===== src/rtl/sync_fifo_write_arbiter_if.sv =====
// Producer/FIFO-side bundle for sync_fifo_write_arbiter.
// The master modport is the environment: producers, the consumer strobe and the status observers.
// The slave modport is the arbiter itself.
interface sync_fifo_write_arbiter_if #(
  parameter int NUM_REQ    = 4,
  parameter int DATA_WIDTH = 8,
  parameter int DEPTH_BITS = 8
);
  localparam int ID_W = $clog2(NUM_REQ);

  logic [NUM_REQ-1:0]            req_valid;
  logic [NUM_REQ*DATA_WIDTH-1:0] req_data;
  logic [NUM_REQ-1:0]            req_ready;
  logic                          fifo_write_enable;
  logic [DATA_WIDTH-1:0]         fifo_data_in;
  logic                          fifo_read_enable;
  logic [ID_W-1:0]               grant_id;
  logic [DEPTH_BITS:0]           occupancy;
  logic                          full;
  logic                          empty;
  logic                          underrun_seen;

  modport master (
    output req_valid, req_data, fifo_read_enable,
    input  req_ready, fifo_write_enable, fifo_data_in, grant_id,
           occupancy, full, empty, underrun_seen
  );

  modport slave (
    input  req_valid, req_data, fifo_read_enable,
    output req_ready, fifo_write_enable, fifo_data_in, grant_id,
           occupancy, full, empty, underrun_seen
  );
endinterface


===== src/rtl/sync_fifo_write_arbiter.sv =====
// Round-robin arbiter sharing the single write port of a sync FIFO among NUM_REQ producers.
// A local occupancy count replaces the missing FIFO full flag, so no write can overrun the FIFO.
// Optional burst mode: define SYNC_FIFO_ARB_BURST_EN to let a winner keep the grant for up to
// MAX_BURST consecutive beats (ARB_HOLD state). Without the macro the grant rotates every beat.
module sync_fifo_write_arbiter #(
  parameter int NUM_REQ    = 4,
  parameter int DATA_WIDTH = 8,
  parameter int DEPTH_BITS = 8,
  parameter int MAX_BURST  = 4
) (
  input  logic                    clock,
  input  logic                    reset_n,
  sync_fifo_write_arbiter_if.slave bus
);
  localparam int ID_W   = $clog2(NUM_REQ);
  localparam int BEAT_W = $clog2(MAX_BURST + 1);
  localparam logic [DEPTH_BITS:0] CAP = (DEPTH_BITS + 1)'((1 << DEPTH_BITS) - 1);

`ifdef SYNC_FIFO_ARB_BURST_EN
  localparam bit BURST_EN = 1'b1;
`else
  localparam bit BURST_EN = 1'b0;
`endif

  typedef enum logic [0:0] {ARB_IDLE, ARB_HOLD} arb_state_t;

  arb_state_t          state, state_next;
  logic [BEAT_W-1:0]   beat_count, beat_next;
  logic [ID_W-1:0]     rr_ptr, grant_id, winner, idx;
  logic [NUM_REQ-1:0]  ready;
  logic                found, can_accept;
  logic                write_enable, underrun_seen, full, empty;
  logic [DATA_WIDTH-1:0] data_in;
  logic [DEPTH_BITS:0] occupancy, occ_next;

  // Conservative space check: a write already in flight counts as occupied, a same-cycle read does not.
  assign can_accept = (occupancy + (DEPTH_BITS + 1)'(write_enable)) < CAP;

  // Pick a winner (held producer in ARB_HOLD, round-robin search otherwise) and compute the next FSM state.
  always_comb begin
    ready      = '0;
    found      = 1'b0;
    winner     = '0;
    idx        = '0;
    state_next = state;
    beat_next  = beat_count;
    if (reset_n && can_accept) begin
      if (state == ARB_HOLD) begin
        if (bus.req_valid[grant_id]) begin
          found  = 1'b1;
          winner = grant_id;
        end
      end else begin
        for (int k = 0; k < NUM_REQ; k++) begin
          idx = ID_W'((int'(rr_ptr) + k) % NUM_REQ);
          if (!found && bus.req_valid[idx]) begin
            found  = 1'b1;
            winner = idx;
          end
        end
      end
    end
    if (found) ready[winner] = 1'b1;
    case (state)
      ARB_IDLE: begin
        if (BURST_EN && found && MAX_BURST > 1) begin
          state_next = ARB_HOLD;
          beat_next  = BEAT_W'(1);
        end
      end
      ARB_HOLD: begin
        if (!found || (int'(beat_count) + 1) >= MAX_BURST) begin
          state_next = ARB_IDLE;
          beat_next  = '0;
        end else begin
          beat_next = beat_count + 1'b1;
        end
      end
      default: begin
        state_next = ARB_IDLE;
        beat_next  = '0;
      end
    endcase
  end

  // Next occupancy: a registered write adds a word, a read removes one only if a word is held.
  always_comb begin
    occ_next = occupancy;
    if (write_enable && !(bus.fifo_read_enable && occupancy != '0))
      occ_next = occupancy + 1'b1;
    else if (!write_enable && bus.fifo_read_enable && occupancy != '0)
      occ_next = occupancy - 1'b1;
  end

  // Registered write port, grant bookkeeping, occupancy flags and FSM state.
  always_ff @(posedge clock) begin
    if (!reset_n) begin
      state         <= ARB_IDLE;
      beat_count    <= '0;
      rr_ptr        <= '0;
      grant_id      <= '0;
      write_enable  <= 1'b0;
      data_in       <= '0;
      occupancy     <= '0;
      full          <= 1'b0;
      empty         <= 1'b1;
      underrun_seen <= 1'b0;
    end else begin
      state        <= state_next;
      beat_count   <= beat_next;
      write_enable <= found;
      if (found) begin
        data_in  <= bus.req_data[int'(winner) * DATA_WIDTH +: DATA_WIDTH];
        grant_id <= winner;
        rr_ptr   <= (winner == ID_W'(NUM_REQ - 1)) ? '0 : winner + 1'b1;
      end
      occupancy <= occ_next;
      full      <= (occ_next == CAP);
      empty     <= (occ_next == '0);
      if (bus.fifo_read_enable && occupancy == '0) underrun_seen <= 1'b1;
    end
  end

  assign bus.req_ready         = ready;
  assign bus.fifo_write_enable = write_enable;
  assign bus.fifo_data_in      = data_in;
  assign bus.grant_id          = grant_id;
  assign bus.occupancy         = occupancy;
  assign bus.full              = full;
  assign bus.empty             = empty;
  assign bus.underrun_seen     = underrun_seen;
endmodule


===== src/flat_wrapper.sv =====
// flat-port wrapper written by rule: the top's interface ports become plain ports
module sync_fifo_write_arbiter_flat 
#(
  parameter int NUM_REQ    = 4,
  parameter int DATA_WIDTH = 8,
  parameter int DEPTH_BITS = 8,
  parameter int MAX_BURST  = 4
)
  (clock, reset_n, bus_req_valid, bus_req_data, bus_fifo_read_enable, bus_req_ready, bus_fifo_write_enable, bus_fifo_data_in, bus_grant_id, bus_occupancy, bus_full, bus_empty, bus_underrun_seen);
  sync_fifo_write_arbiter_if #(.NUM_REQ(NUM_REQ), .DATA_WIDTH(DATA_WIDTH), .DEPTH_BITS(DEPTH_BITS)) bus_i ();
  input  logic clock;
  input  logic reset_n;
  input wire logic [$bits(bus_i.req_valid)-1:0] bus_req_valid;
  input wire logic [$bits(bus_i.req_data)-1:0] bus_req_data;
  input wire logic [$bits(bus_i.fifo_read_enable)-1:0] bus_fifo_read_enable;
  output wire logic [$bits(bus_i.req_ready)-1:0] bus_req_ready;
  output wire logic [$bits(bus_i.fifo_write_enable)-1:0] bus_fifo_write_enable;
  output wire logic [$bits(bus_i.fifo_data_in)-1:0] bus_fifo_data_in;
  output wire logic [$bits(bus_i.grant_id)-1:0] bus_grant_id;
  output wire logic [$bits(bus_i.occupancy)-1:0] bus_occupancy;
  output wire logic [$bits(bus_i.full)-1:0] bus_full;
  output wire logic [$bits(bus_i.empty)-1:0] bus_empty;
  output wire logic [$bits(bus_i.underrun_seen)-1:0] bus_underrun_seen;
  assign bus_i.req_valid = bus_req_valid;
  assign bus_i.req_data = bus_req_data;
  assign bus_i.fifo_read_enable = bus_fifo_read_enable;
  assign bus_req_ready = bus_i.req_ready;
  assign bus_fifo_write_enable = bus_i.fifo_write_enable;
  assign bus_fifo_data_in = bus_i.fifo_data_in;
  assign bus_grant_id = bus_i.grant_id;
  assign bus_occupancy = bus_i.occupancy;
  assign bus_full = bus_i.full;
  assign bus_empty = bus_i.empty;
  assign bus_underrun_seen = bus_i.underrun_seen;
  sync_fifo_write_arbiter #(.NUM_REQ(NUM_REQ), .DATA_WIDTH(DATA_WIDTH), .DEPTH_BITS(DEPTH_BITS), .MAX_BURST(MAX_BURST)) u_core (.clock(clock), .reset_n(reset_n), .bus(bus_i));
endmodule

===== config.mk =====
export PLATFORM = asap7
export DESIGN_NAME = sync_fifo_write_arbiter_flat
export DESIGN_NICKNAME = d
export VERILOG_FILES = /design/src/rtl/sync_fifo_write_arbiter_if.sv /design/src/rtl/sync_fifo_write_arbiter.sv /design/src/flat_wrapper.sv
export SDC_FILE = /design/constraint.sdc
export NUM_CORES = 1
export LEC_CHECK = 0
export ABC_AREA = 1
export BUFFER_PORTS_ARGS = -buffer_cell BUFx2_ASAP7_75t_R
export CORE_AREA = 3 3 11.6 11.8
export CORNER = BC
export DETAILED_ROUTE_END_ITERATION = 12
export DIE_AREA = 0 0 14.6 14.8
export GPL_TIMING_DRIVEN = 0
export PLACE_DENSITY = 0.79
export SYNTH_ARGS = -nofsm -noshare
export SYNTH_HDL_FRONTEND = slang
export SYNTH_SLANG_ARGS = --single-unit

===== constraint.sdc =====
# times in ps, capacitances in fF
create_clock -name clock -period 302 [get_ports clock]
set_input_delay 0 -clock clock [delete_from_list [all_inputs] [get_ports clock]]
set_output_delay 0 -clock clock [all_outputs]
set_load 2 [all_outputs]

# Word level (Yosys, flattened, before mapping)
# Cells that the tools add are included.
[word_totals]
inputBits = 39
latchBits = 0
rom_bits = 0
register_bits = 29
ramBits = 0
mem_count = 0
wordCells = 90
out_inout_bits = 27
[op_classes]
add_sub_neg = 9
n_eq_ne = 2
n_lt_le_gt_ge = 9
multipliers = 0
n_mux = 38
n_div = 0
bitwise_logic = 0
n_shift = 1
n_reduce_logical = 21
[ops]
columns = ["operator", "count"]
rows = [
  ["32-bit by 4-bit >= comparator with 1-bit output (second input constant)", 1],
  ["32-bit by 6-bit indexed part select with 8-bit output", 1],
  ["1-bit two-way mux", 20],
  ["9-bit logical NOT", 2],
  ["2-bit by 3-bit < comparator with 1-bit output (second input constant)", 6],
  ["9-bit two-way mux", 2],
  ["2-bit two-way mux", 8],
  ["1-bit binary-select mux with 2-bit select", 5],
  ["1-bit logical AND", 10],
  ["9-bit by 1-bit adder with 9-bit output", 1],
  ["9-bit by 1-bit adder with 9-bit output (second input constant)", 1],
  ["9-bit by 8-bit equality test with 1-bit output (second input constant)", 1],
  ["9-bit by 8-bit < comparator with 1-bit output (second input constant)", 1],
  ["9-bit nonzero test", 1],
  ["9-bit by 1-bit subtractor with 9-bit output (second input constant)", 1],
  ["1-bit logical NOT", 6],
  ["2-bit by 1-bit adder with 2-bit output (second input constant)", 2],
  ["2-bit adder (second input constant)", 2],
  ["3-bit by 1-bit adder with 4-bit output (second input constant)", 1],
  ["4-bit two-way mux", 1],
  ["3-bit by 1-bit adder with 3-bit output (second input constant)", 1],
  ["3-bit two-way mux", 1],
  ["1-bit demux with 2-bit select", 1],
  ["2-bit equality test (second input constant)", 1],
  ["3 further kinds", 3],
]

# Depth between registers and ports, before layout
# Gate-level depths: netlist (run 1).
[depth]
depth_word = 25
depth_mapped = 14
ltp_nobuf = 13

# Worst setup path after synthesis (run 1)
# No wires, ideal clock.
[synth_path]
kind = "register -> register"
startpoint = "register u_core.occupancy[0] (netlist: u_core.bus.occupancy[0])"
endpoint = "register u_core.data_in[5] (netlist: u_core.bus.fifo_data_in[5])"
period_less_slack_ps = 265.1
arrival_time_ps = 249.7
path_stages_with_launch = 13
setup_time_ps = 15.4
path_buffers = 1
setup_slack_ps = 36.9
required_time_ps = 286.6
cell_sequence = "DFFHQNx1 -> NOR2x1 -> NAND2x2 -> NOR2x1 -> NAND2x1 -> XOR2x2 -> NAND2x2 -> INVx2 -> NAND2x2 -> BUFx6f -> AND2x4 -> AOI21x1 -> AOI21x1"
[synth_between]
elab_chain_cells = 5
word_cells_on_any_way = 6
cone_classes = "1 x add/sub; 1 x order compare; 1 x shift; 2 x mux; 1 x reduce/logical"
[synth_lines]
columns = ["element", "line", "source"]
rows = [
  ["start, declared", "sync_fifo_write_arbiter.sv:34", "logic [DEPTH_BITS:0] occupancy, occ_next;"],
  ["start signal, assigned", "sync_fifo_write_arbiter.sv:117", "occupancy <= occ_next;"],
  ["9-bit by 1-bit adder with 9-bit output *", "sync_fifo_write_arbiter.sv:37", "assign can_accept = (occupancy + (DEPTH_BITS + 1)'(write_enable)) < CAP;"],
  ["9-bit by 8-bit < comparator with 1-bit output *", "sync_fifo_write_arbiter.sv:37", ""],
  ["1-bit logical AND *", "sync_fifo_write_arbiter.sv:47", "if (reset_n && can_accept) begin"],
  ["2-bit two-way mux", "sync_fifo_write_arbiter.sv:47", ""],
  ["32-bit by 6-bit indexed part select with 8-bit output", "sync_fifo_write_arbiter.sv:113", "data_in <= bus.req_data[int'(winner) * DATA_WIDTH +: DATA_WIDTH];"],
  ["end signal, assigned", "sync_fifo_write_arbiter.sv:113", ""],
  ["end, declared", "sync_fifo_write_arbiter.sv:33", "logic [DATA_WIDTH-1:0] data_in;"],
]
# Mark *: on every way between the ends. The rest lies on a longest branch, timed or not.
# A chain may end at the register's enable or synchronous reset.

# Worst setup path in the final report (run 1)
[layout_path]
startpoint = "register u_core.rr_ptr[0]"
endpoint = "output bus_req_ready[0]"
[layout_between]
elab_chain_cells = 25
word_cells_on_any_way = 41
cone_classes = "3 x add/sub; 2 x order compare; 29 x mux; 7 x reduce/logical"
[layout_lines]
columns = ["element", "line", "source"]
rows = [
  ["start, declared", "sync_fifo_write_arbiter.sv:29", "logic [ID_W-1:0] rr_ptr, grant_id, winner, idx;"],
  ["start signal, assigned", "sync_fifo_write_arbiter.sv:115", "rr_ptr <= (winner == ID_W'(NUM_REQ - 1)) ? '0 : winner + 1'b1;"],
  ["1-bit binary-select mux with 2-bit select", "sync_fifo_write_arbiter.sv:56", "if (!found && bus.req_valid[idx]) begin"],
  ["1-bit two-way mux (implied by the code)", "sync_fifo_write_arbiter.sv:56", ""],
  ["1-bit two-way mux", "sync_fifo_write_arbiter.sv:56", ""],
  ["1-bit two-way mux", "sync_fifo_write_arbiter.sv:48", "if (state == ARB_HOLD) begin"],
  ["1-bit two-way mux", "sync_fifo_write_arbiter.sv:47", ""],
  ["1-bit logical NOT", "sync_fifo_write_arbiter.sv:56", ""],
  ["1-bit logical AND", "sync_fifo_write_arbiter.sv:56", ""],
  ["1-bit two-way mux", "sync_fifo_write_arbiter.sv:56", ""],
  ["[9 not listed]", "-", ""],
  ["2-bit two-way mux", "sync_fifo_write_arbiter.sv:56", ""],
  ["2-bit two-way mux", "sync_fifo_write_arbiter.sv:48", ""],
  ["2-bit two-way mux", "sync_fifo_write_arbiter.sv:47", ""],
  ["2-bit by 3-bit < comparator with 1-bit output (implied by the code) / 2-bit by 1-bit >= comparator with 1-bit output (equally long branches)", "sync_fifo_write_arbiter.sv:63", "if (found) ready[winner] = 1'b1;"],
  ["1-bit logical AND (implied by the code)", "sync_fifo_write_arbiter.sv:63", ""],
  ["1-bit two-way mux (implied by the code)", "sync_fifo_write_arbiter.sv:63", ""],
  ["1-bit demux with 2-bit select", "sync_fifo_write_arbiter.sv:63", ""],
  ["4-bit two-way mux *", "sync_fifo_write_arbiter.sv:63", ""],
  ["end, declared", "flat_wrapper.sv:16", "output wire logic [$bits(bus_i.req_ready)-1:0] bus_req_ready;"],
]
# Mark *: on every way between the ends. The rest lies on a longest branch, timed or not. The select of a mux whose other input is x is not followed.

==> results of run 1 <==
## sequential cells by signal (all words and copies together), names as in the netlist
name                          cells
u_core.beat_count                 2
u_core.bus.empty                  1
u_core.bus.fifo_data_in           8
u_core.bus.fifo_write_enable      1
u_core.bus.full                   1
u_core.bus.grant_id               2
u_core.bus.occupancy              9
u_core.bus.underrun_seen          1
u_core.rr_ptr                     2
u_core.state                      1
## placed cells by master (no fill, tap or decap)
cell,n
NOR2x1,51
BUFx12f,1
NAND2x1,36
XNOR2x2,2
NAND2x2,7
OAI21x1,27
AOI211x1,1
AND3x1,9
OR2x2,7
DFFHQNx2,2
INVx3,4
XOR2x2,12
AND4x1,2
AND2x4,1
NOR3x1,4
XNOR2x1,1
DFFHQNx1,26
AO21x1,14
AND2x2,12
NAND3x1,7
NOR2x2,8
NAND3x2,1
INVx1,46
OA21x2,6
BUFx6f,4
XOR2x1,1
BUFx2,120
OAI22x1,1
AOI21x1,39
OA211x2,1
BUFx3,9
INVx2,5
OR4x1,1
## repair_timing
action / 4_1_cts / 5_1_grt
gates cloned: 0 / 0
endpoints found under the hold margin: 17 / 0
setup buffers: 5 / 3
hold buffers: 50 / 0
pin swaps: 1 / 1
resized for setup: 2 / 1
endpoints found under the setup margin: 4 / 2
## area by class of cell
cell class,count,share of cell area [%]
multi-input combinational,251,54.32
buffer,9,2.290
timing repair buffer,122,17.91
inverter,54,5.014
sequential,28,16.29
clock inverter,1,0.1449
tap,62,3.594
clock buffer,3,0.4348
## worst reg2reg max path, stage by stage, from the launching register on
cell and delay [ps]:
DFFHQNx2 49, BUFx3 20, NAND2x1 20, NOR2x1 27
NAND3x2 32, NAND2x2 18, NAND2x2 24, INVx2 17
NAND2x1 12, NAND2x1 14, NAND2x1 16, NOR2x1 11
NAND2x1 10, OAI21x1 7, BUFx2 14
## layer usage
layer | wire length (um) | vias to the layer above
M1 | - | 1328
M2 | 313 | 1654
M3 | 416 | 151
M4 | 181 | 22
M5 | 27 | 0
M6 | 0 | 0
M7 | 0 | -
## stage by stage
stage | power [W] | util (%) | hold slack (ps)
2_1_floorplan | 0.0007844 | - | 4.422
3_3_place_gp | 0.0008746 | 63.88 | 17.79
3_5_place_dp | 0.0008800 | 63.88 | 18.02
4_1_cts | 0.0009833 | 70.05 | 1.279
5_1_grt | 0.001019 | 70.44 | 1.459
6_report | 0.0009825 | 70.44 | 0.4256
## power by group
part | internal [W] | switching, W
combinational | 0.000300 | 0.000410
clock | 0.0000158 | 0.0000450
sequential | 0.000187 | 0.0000234
## kinds of logic (layout without fill, tap and decap cells)
kind of cell           Yosys count  in the layout  share of synthesized area (%)
AO/OA/AOI/OAI                   89             89                          25.47
buffers and inverters           63            189                          9.348
AND/OR/NAND/NOR                146            146                          37.69
XOR/XNOR                        16             16                          6.629
flip-flops                      28             28                          20.86
## worst min-delay path by stage
stage	end	slack, ps	depth (start not counted)
3_5_place_dp	u_core.bus.fifo_data_in[7]	18	3
3_3_place_gp	u_core.bus.fifo_data_in[1]	18	3
5_1_grt	u_core.bus.fifo_data_in[1]	1	6
6_report	u_core.bus.fifo_data_in[1]	0.4	6
4_1_cts	u_core.bus.fifo_data_in[7]	1	6
2_1_floorplan	u_core.bus.fifo_data_in[5]	4	2
==> results.toml, run 1 <==
[global_route]
overflow = 0
grt_use_m2_pct = 9.599
grt_use_total_pct = 5.315
grt_max_degree = 17
grt_busiest_layer = "M3"
grt_pass1_vias = 3052
grt_pass1_wl_mm = 1.491
m4_usage_pct = 5.229
gr-usage-m3_pct = 10.29

[route]
firstDrtPassIters = 5
vias = 3155
viasPerCell = 5.953
drc = 0
ant_nets = 0
wl_per_cell_um = 1.772
drtIter0Drc = 18
drt-total-wl_um = 939

[power]
power.density_nw_per_um2 = 19530
p_leak_nw = 31.53
ir_drop_mv = 4.731

[timing]
setup_violations = 0
hold_viol_final = 0
tightest_slew_ps = 53.34
fin_crit_sh_pct = 96.30
fin_ws_ps = 11.17
clock_skew_ps = 4.294
slew_headroom_pct = 83.33
fmax_mhz = 3438
finalCriticalPeriod_ps = 290.8
drv_slew = 0
tns_ps = 0
rsz0062_at_grt = "false"

[cells_and_area]
instances_no_fill = 530
postLayoutCellArea_sq_um = 50.30
drive_gt1_share_pct = 43.16
fill_cells = 396
final_net_count = 508
diodes = 0
syn_to_final_growth_pct = 28.49
multi_input_comb_area_sq_um = 27.32
seqCellArea_sq_um = 8.194

[synthesis]
yosysTopAreaCellShare_pct = 20.86
synth_area_leaders = "DFFHQNx1 (21%), AOI21x1 (12%), NOR2x1 (11%)"
synth_area_sq_um = 39.15
ys_ff_latch = 28
syn-num-nets = 381
ys.flop_type = "DFFHQNx1"
synthCells = 342
yosysMostFrequentCell = "NOR2x1"
ys_seq_area_share_pct = 20.86
ys_warn_count = 1
synth-async-reset-ratio_pct = 0
synth_area_per_cell_sq_um = 0.1145
synthTopCellsByCount = "NOR2x1 (51), INVx1 (46), AOI21x1 (39), NAND2x1 (36), DFFHQNx1 (28)"
synth_cell_types = 32
synth_area_leader_cell = "DFFHQNx1"

[critical_path]
worst-path-buf-inv = 4
crit_fanout = 10
timing.rr.start = "u_core.bus.occupancy[0]"
critPathMostFrequentCell = "NOR2x1"
max_stage_delay_ps = 58
crit_type = "flip-flop to output pin"
reg2reg_to = "u_core.bus.empty"
crit_path_start_kind = "flip-flop"
critical_path.top_delay_family = "simple AND/OR/NAND/NOR gates"
crit_chain = "BUFx12f -> NAND2x2 -> OAI21x1 -> NOR2x1 -> INVx2 -> NOR2x1 -> AOI21x1 -> NAND2x1 -> NOR2x1 -> NOR2x2 -> BUFx6f -> NOR2x1 -> BUFx2"
critical_path_required_ps = 302
cp-startpoint = "u_core.rr_ptr[0]"
crit_slowest_cell = "DFFHQNx2"
rr_worst_depth = 14
cp-end-kind = "output pin"
critPathArrivalTime_ps = 291
worst-r2r-setup-slack_ps = 15
cp.depth = 13
worstSetupEndpoint = "bus_req_ready[0]"

[die]
start_util_pct = 54.82
coreArea_sq_um = 71.41
ios = 66
dieArea_sq_um = 216.1
chipHeight_um = 14.80
fp.dieW_um = 14.60
row_count = 31

[place]
placed_cells = 468
place_area_sq_um = 45.62
hpwlAfterDp_um = 774.2
port_buffers = 64
dp_slack_ps = 20.46
place.gp.congestion = 0.5760

[outcome]
status = "finished, final reports clean"

[clock_network]
cts-root-buf = "BUFx2"
clk_latency_ps = 40
clkSlewWorstSetupHoldPaths_ps = 38
cts_htree_levels = 1
cts_tree = "built"
cts_buffers = 3
cts.sinks = 28
clockBufferDepth = 2

[flow_run]
cap_viol_max_count = 0

[worst_hold_path]
worstHoldPathType = "primary input to flip-flop"
holdCritStartpoint = "bus_req_data[25]"
Note: power is estimated with default switching activity, not from simulation.
==> run 2, diff against run 1 <==
--- a/config.mk
+++ b/config.mk
@@ -7,12 +7,12 @@
 export LEC_CHECK = 0
 export ABC_AREA = 1
 export BUFFER_PORTS_ARGS = -buffer_cell BUFx2_ASAP7_75t_R
-export CORE_AREA = 3 3 11.6 11.8
+export CORE_AREA = 3 3 11.5 11.7
 export CORNER = BC
 export DETAILED_ROUTE_END_ITERATION = 12
-export DIE_AREA = 0 0 14.6 14.8
+export DIE_AREA = 0 0 14.5 14.7
 export GPL_TIMING_DRIVEN = 0
-export PLACE_DENSITY = 0.79
+export PLACE_DENSITY = 0.8
 export SYNTH_ARGS = -nofsm -noshare
 export SYNTH_HDL_FRONTEND = slang
 export SYNTH_SLANG_ARGS = --single-unit
==> results.toml, run 2 (synthesis results as in run 1) <==
[clock_network]
clkSlewWorstSetupHoldPaths_ps = 35
clockBufferDepth = 2
cts.sinks = 28
cts_buffers = 3
cts_htree_levels = 1
cts-root-buf = "BUFx2"
clk_latency_ps = 39
cts_tree = "built"

[die]
start_util_pct = 55.52
coreArea_sq_um = 70.51
row_count = 31
dieArea_sq_um = 213.2
ios = 66
fp.dieW_um = 14.50
chipHeight_um = 14.70

[power]
p_total_w = 0.0009881
p_leak_nw = 31.62
power.density_nw_per_um2 = 19630
ir_drop_mv = 5.263

[timing]
whs_ps = 2.928
finalCriticalPeriod_ps = 289.6
tightest_slew_ps = 52.91
clock_skew_ps = 3.794
setup_violations = 0
tns_ps = 0
drv_slew = 0
fin_crit_sh_pct = 95.90
fmax_mhz = 3453
rsz0062_at_grt = "false"
hold_viol_final = 0
slew_headroom_pct = 83.47

[global_route]
m4_usage_pct = 4.353
overflow = 0
gr-usage-m3_pct = 10.61
grt_pass1_vias = 3151
grt_pass1_wl_mm = 1.539
grt_max_degree = 16
grt_use_m2_pct = 10.57
grt_use_total_pct = 5.591
grt_busiest_layer = "M3"

[route]
drtIter0Drc = 65
ant_nets = 0
wl_per_cell_um = 1.817
drt-total-wl_um = 963
firstDrtPassIters = 5
viasPerCell = 6.070
vias = 3217
drc = 0

[critical_path]
crit_type = "flip-flop to output pin"
cp-end-kind = "output pin"
worstSetupEndpoint = "bus_req_ready[2]"
crit_path_start_kind = "flip-flop"
crit_fanout = 10
cp-startpoint = "u_core.rr_ptr[0]"
reg2reg_to = "u_core.bus.empty"
critPathArrivalTime_ps = 290
worst-r2r-setup-slack_ps = 13
critical_path_required_ps = 302
timing.rr.start = "u_core.bus.occupancy[0]"
rr_worst_depth = 14

[cells_and_area]
final_net_count = 508
syn_to_final_growth_pct = 28.60
fill_cells = 356
instances_no_fill = 530
seqCellArea_sq_um = 8.194
largest_reg_flops = 9
final_common_cell = "BUFx2"
top_register = "u_core.bus.occupancy"
diodes = 0
drive_gt1_share_pct = 43.16
most-common-layout-cells = "BUFx2 (120), NOR2x1 (51), INVx1 (46)"
multi_input_comb_area_sq_um = 27.32

[worst_hold_path]
worstHoldPathType = "primary input to flip-flop"
holdCritStartpoint = "bus_req_data[29]"
hold_depth = 6

[place]
hpwlAfterDp_um = 758.9
port_buffers = 64
place.gp.congestion = 0.5784
placed_cells = 468

[outcome]
status = "finished, final reports clean"

[flow_run]
cap_viol_max_count = 0
[run 2: worst min path at each step]
stage                                  to  slack (ps)
2_1_floorplan  u_core.bus.fifo_data_in[5]           4
3_3_place_gp   u_core.bus.fifo_data_in[1]          18
3_5_place_dp   u_core.bus.fifo_data_in[1]          18
4_1_cts        u_core.bus.fifo_data_in[1]           2
5_1_grt        u_core.bus.fifo_data_in[7]           1
6_report       u_core.bus.fifo_data_in[5]           3
[run 2: what timing repair did]
action | 4_1_cts | 5_1_grt
endpoints found under the setup margin | 4 | 4
pin swaps | 1 | 1
endpoints found under the hold margin | 17 | 0
gates cloned | 0 | 0
resized for setup | 2 | 1
hold buffers | 50 | 0
setup buffers | 6 | 2
[run 2: critical path, cell delays in order, from the launching register on]
cell and delay, ps:
DFFHQNx2 57, BUFx3 19, NOR2x1 16, NOR2x1 17, NOR2x1 18, NOR2x2 13
NOR2x1 10, NOR2x1 11, OAI21x1 18, NAND2x2 13, BUFx6f 19, AND2x4 18
BUFx2 17
[run 2: cell type report]
class | instances | area share, %
Clock buffer | 4 | 0.6661
Multi-Input combinational cell | 251 | 54.27
Sequential cell | 28 | 16.28
Inverter | 54 | 5.010
Buffer | 9 | 2.288
Timing Repair Buffer | 122 | 17.90
Tap cell | 62 | 3.591
[run 2: where the power goes]
group | switching, W | internal [W] | leakage [nW]
sequential | 0.0000235 | 0.000187 | 4.60
combinational | 0.000411 | 0.000301 | 26.8
clock | 0.0000434 | 0.0000216 | 0.217
[run 2: metrics by stage]
step	utilization [%]	worst slack, ps	area [sq um]
after floorplan	-	36.94	39.15
after global placement	64.70	18.96	45.62
after detailed placement	64.70	19.54	45.62
after CTS	71.13	5.013	50.16
after global routing	71.40	0.2920	50.34
final	71.40	12.40	50.34
[run 2: metal layers]
| layer | share of wire, % | wire [um] | vias to the layer above |
|---|---|---|---|
| M1 | - | - | 1329 |
| M2 | 34 | 326 | 1673 |
| M3 | 44 | 426 | 187 |
| M4 | 18 | 169 | 26 |
| M5 | 4.0 | 39 | 2 |
| M6 | 0 | 0 | 0 |
| M7 | 0 | 0 | - |
==> run 3, diff against run 2 <==
--- a/config.mk
+++ b/config.mk
@@ -5,14 +5,13 @@
 export SDC_FILE = /design/constraint.sdc
 export NUM_CORES = 1
 export LEC_CHECK = 0
-export ABC_AREA = 1
 export BUFFER_PORTS_ARGS = -buffer_cell BUFx2_ASAP7_75t_R
-export CORE_AREA = 3 3 11.5 11.7
+export CORE_AREA = 3 3 11.1 11.3
 export CORNER = BC
 export DETAILED_ROUTE_END_ITERATION = 12
-export DIE_AREA = 0 0 14.5 14.7
+export DIE_AREA = 0 0 14.1 14.3
 export GPL_TIMING_DRIVEN = 0
-export PLACE_DENSITY = 0.8
+export PLACE_DENSITY = 0.79
 export SYNTH_ARGS = -nofsm -noshare
 export SYNTH_HDL_FRONTEND = slang
 export SYNTH_SLANG_ARGS = --single-unit
==> results.toml, run 3 <==
[power]
p_leak_nw = 27.77
intPower_w = 0.0004844
combPwrFrac_pct = 66.1
p_total_w = 0.0007981
switching_share_pct = 39.30
ir_drop_mv = 4.676
p_clk_share_pct = 6.7
power.switching_w = 0.0003137
power.density_nw_per_um2 = 18790
seqPwrFrac_pct = 27.2

[clock_network]
cts-root-buf = "BUFx2"
clk_latency_ps = 38
cts_setup_buffers = 0
cts.sinks = 28
cts_tree = "built"
cts_buffers = 3
clockBufferDepth = 2
clkSlewWorstSetupHoldPaths_ps = 33
cts_htree_levels = 1

[critical_path]
crit_path_start_kind = "flip-flop"
critPathArrivalTime_ps = 290
critical_path_required_ps = 302
critPathMostFrequentCell = "BUFx2"
cp-end-kind = "output pin"
crit_slowest_cell = "DFFHQNx1"
max_stage_delay_ps = 53
reg2reg_to = "u_core.bus.full"
critical_path.top_delay_family = "buffers and inverters"
cp-startpoint = "u_core.rr_ptr[1]"
timing.rr.start = "u_core.bus.occupancy[0]"
crit_fanout = 10
rr_worst_depth = 8
worst-path-buf-inv = 4
crit_type = "flip-flop to output pin"
worst-r2r-setup-slack_ps = 36
crit_chain = "INVx1 -> OR3x1 -> OA211x2 -> OR3x1 -> BUFx2 -> BUFx2 -> NOR2x1 -> AND2x2 -> BUFx2"

[cells_and_area]
most-common-layout-cells = "BUFx2 (93), INVx1 (52), AND2x2 (30)"
fill_cells = 364
drive_gt1_share_pct = 53.77
post-route-util_pct = 67.44
final_net_count = 426
top_register = "u_core.bus.occupancy"
final_common_cell = "BUFx2"
syn_to_final_growth_pct = 22.85
diodes = 0
largest_reg_flops = 9

[place]
hpwlAfterDp_um = 684.8
dp_slack_ps = 36.26
place.gp.congestion = 0.5673
port_buffers = 65

[synthesis]
synth_cell_types = 37
synth_area_per_cell_sq_um = 0.1153
synthTopCellsByCount = "INVx1 (52), AND2x2 (30), DFFHQNx1 (28), OA21x2 (22), NAND2x1 (15)"
synth_area_leader_cell = "DFFHQNx1"
yosysMostFrequentCell = "INVx1"
synth-async-reset-ratio_pct = 0
syn-num-nets = 339
ys.flop_type = "DFFHQNx1"
synth_area_sq_um = 34.58
synthCells = 300
ys_warn_count = 1
synth_area_leaders = "DFFHQNx1 (24%), AND2x2 (7.6%), INVx1 (6.6%)"
ys_ff_latch = 28
yosysTopAreaCellShare_pct = 23.61
ys_seq_area_share_pct = 23.61

[timing]
tns_ps = 0
tightest_slew_ps = 44.92
hold_viol_final = 0
fin_crit_sh_pct = 96.12
fmax_mhz = 3445
slew_headroom_pct = 85.96
drv_slew = 0
finalCriticalPeriod_ps = 290.3
clock_skew_ps = 3.469
setup_violations = 0
fin_ws_ps = 11.72
rsz0062_at_grt = "false"

[global_route]
overflow = 0
grt_pass1_vias = 2678
grt_use_total_pct = 4.764
grt_max_degree = 15
grt_pass1_wl_mm = 1.280

[route]
viasPerCell = 6.212
wl_per_cell_um = 1.856
drt-total-wl_um = 822
ant_nets = 0
firstDrtPassIters = 2
vias = 2752
m3WireLength_um = 355
drc = 0
m4WireLength_um = 170
wl_m2_um = 251
drtIter0Drc = 44

[die]
chipHeight_um = 14.30
coreArea_sq_um = 63.00
start_util_pct = 54.90
row_count = 29
dieArea_sq_um = 201.6
ios = 66
fp.dieW_um = 14.10

[worst_hold_path]
worstHoldPathType = "primary input to flip-flop"
holdCritStartpoint = "bus_req_data[18]"
hold_end = "u_core.bus.fifo_data_in[2]"
hold_depth = 5

[flow_run]
cap_viol_max_count = 0

[outcome]
status = "finished, final reports clean"
## run 3: cell count changes after synthesis, sizes merged, moves of 7 or more
cell / previous run / this run
OR3: 0 / 7
XOR2: 13 / 0
NAND2: 43 / 16
OAI21: 27 / 0
XNOR2: 3 / 13
OR4: 1 / 8
AND2: 13 / 30
OA21: 6 / 22
NOR2: 59 / 15
OA31: 0 / 10
OA211: 1 / 9
BUF: 9 / 17
AOI21: 39 / 11
## run 3: worst max-delay path by stage
stage,to,slack (ps),depth (start not counted)
floorplan,u_core.bus.full,52,8
global placement,u_core.bus.full,37,8
detailed placement,u_core.bus.full,36,8
CTS,bus_req_ready[3],10,9
global route,bus_req_ready[0],1,9
finish,bus_req_ready[0],12,9
## run 3: power groups by stage
stage / sequential [W] / combinational [W] / clock, W
global route: 0.000219 / 0.000552 / 0.0000583
floorplan: 0.000219 / 0.000441 / 0
global placement: 0.000222 / 0.000519 / 0
finish: 0.000217 / 0.000528 / 0.0000533
CTS: 0.000217 / 0.000531 / 0.0000545
detailed placement: 0.000223 / 0.000523 / 0
## run 3: per-stage QoR
stage          cell area [sq um]  hold WS [ps]  std cells
2_1_floorplan              34.58         3.508        300
3_5_place_dp               41.01         26.46        423
5_1_grt                    42.49        0.6309        443
3_3_place_gp               41.01         26.42        423
6_report                   42.49         1.367        443
4_1_cts                    42.40        0.4882        442
## run 3: worst reg2reg max path, stage by stage, from the launching register on
cell and delay, ps:
DFFHQNx1 49, BUFx4f 21, AND4x2 30, NAND3x1 18
AND3x1 30, AO32x1 33, XNOR2x2 23, AND5x1 31
AND4x1 23
## run 3: final cells by class
| class | count | area, sq um | area share [%] |
|---|---|---|---|
| Buffer | 17 | 1.750 | 4.118 |
| Clock buffer | 3 | 0.2187 | 0.5148 |
| Inverter | 53 | 2.333 | 5.491 |
| Multi-Input combinational cell | 202 | 22.35 | 52.61 |
| Sequential cell | 28 | 8.165 | 19.22 |
| Tap cell | 58 | 1.691 | 3.981 |
| Timing Repair Buffer | 82 | 5.978 | 14.07 |
## run 3: timing repair
action / 4_1_cts / 5_1_grt
hold buffers: 16 / 1
hold endpoints to repair: 10 / 1
endpoints found under the setup margin: 0 / 1
resized for setup: 0 / 1
## run 3: kinds of logic (layout without fill, tap and decap cells)
logic type,count (synthesis),count (layout),synth area share [%]
xor gates and xnor gates,13,13,6.029
buffers and inverters,70,155,11.76
DFF,28,28,23.61
AOI/OAI and AO/OA,73,73,26.52
and+or+nand+nor,116,116,32.08
## run 3: per-layer routing
layer | global-route usage [%] | up-vias | part of all wire (%)
M7 | 0 | - | 0
M6 | 0 | 0 | 0
M5 | 1.697 | 0 | 5.4
M4 | 5.060 | 34 | 21
M3 | 8.665 | 151 | 43
M2 | 8.178 | 1395 | 31
M1 | - | 1172 | -
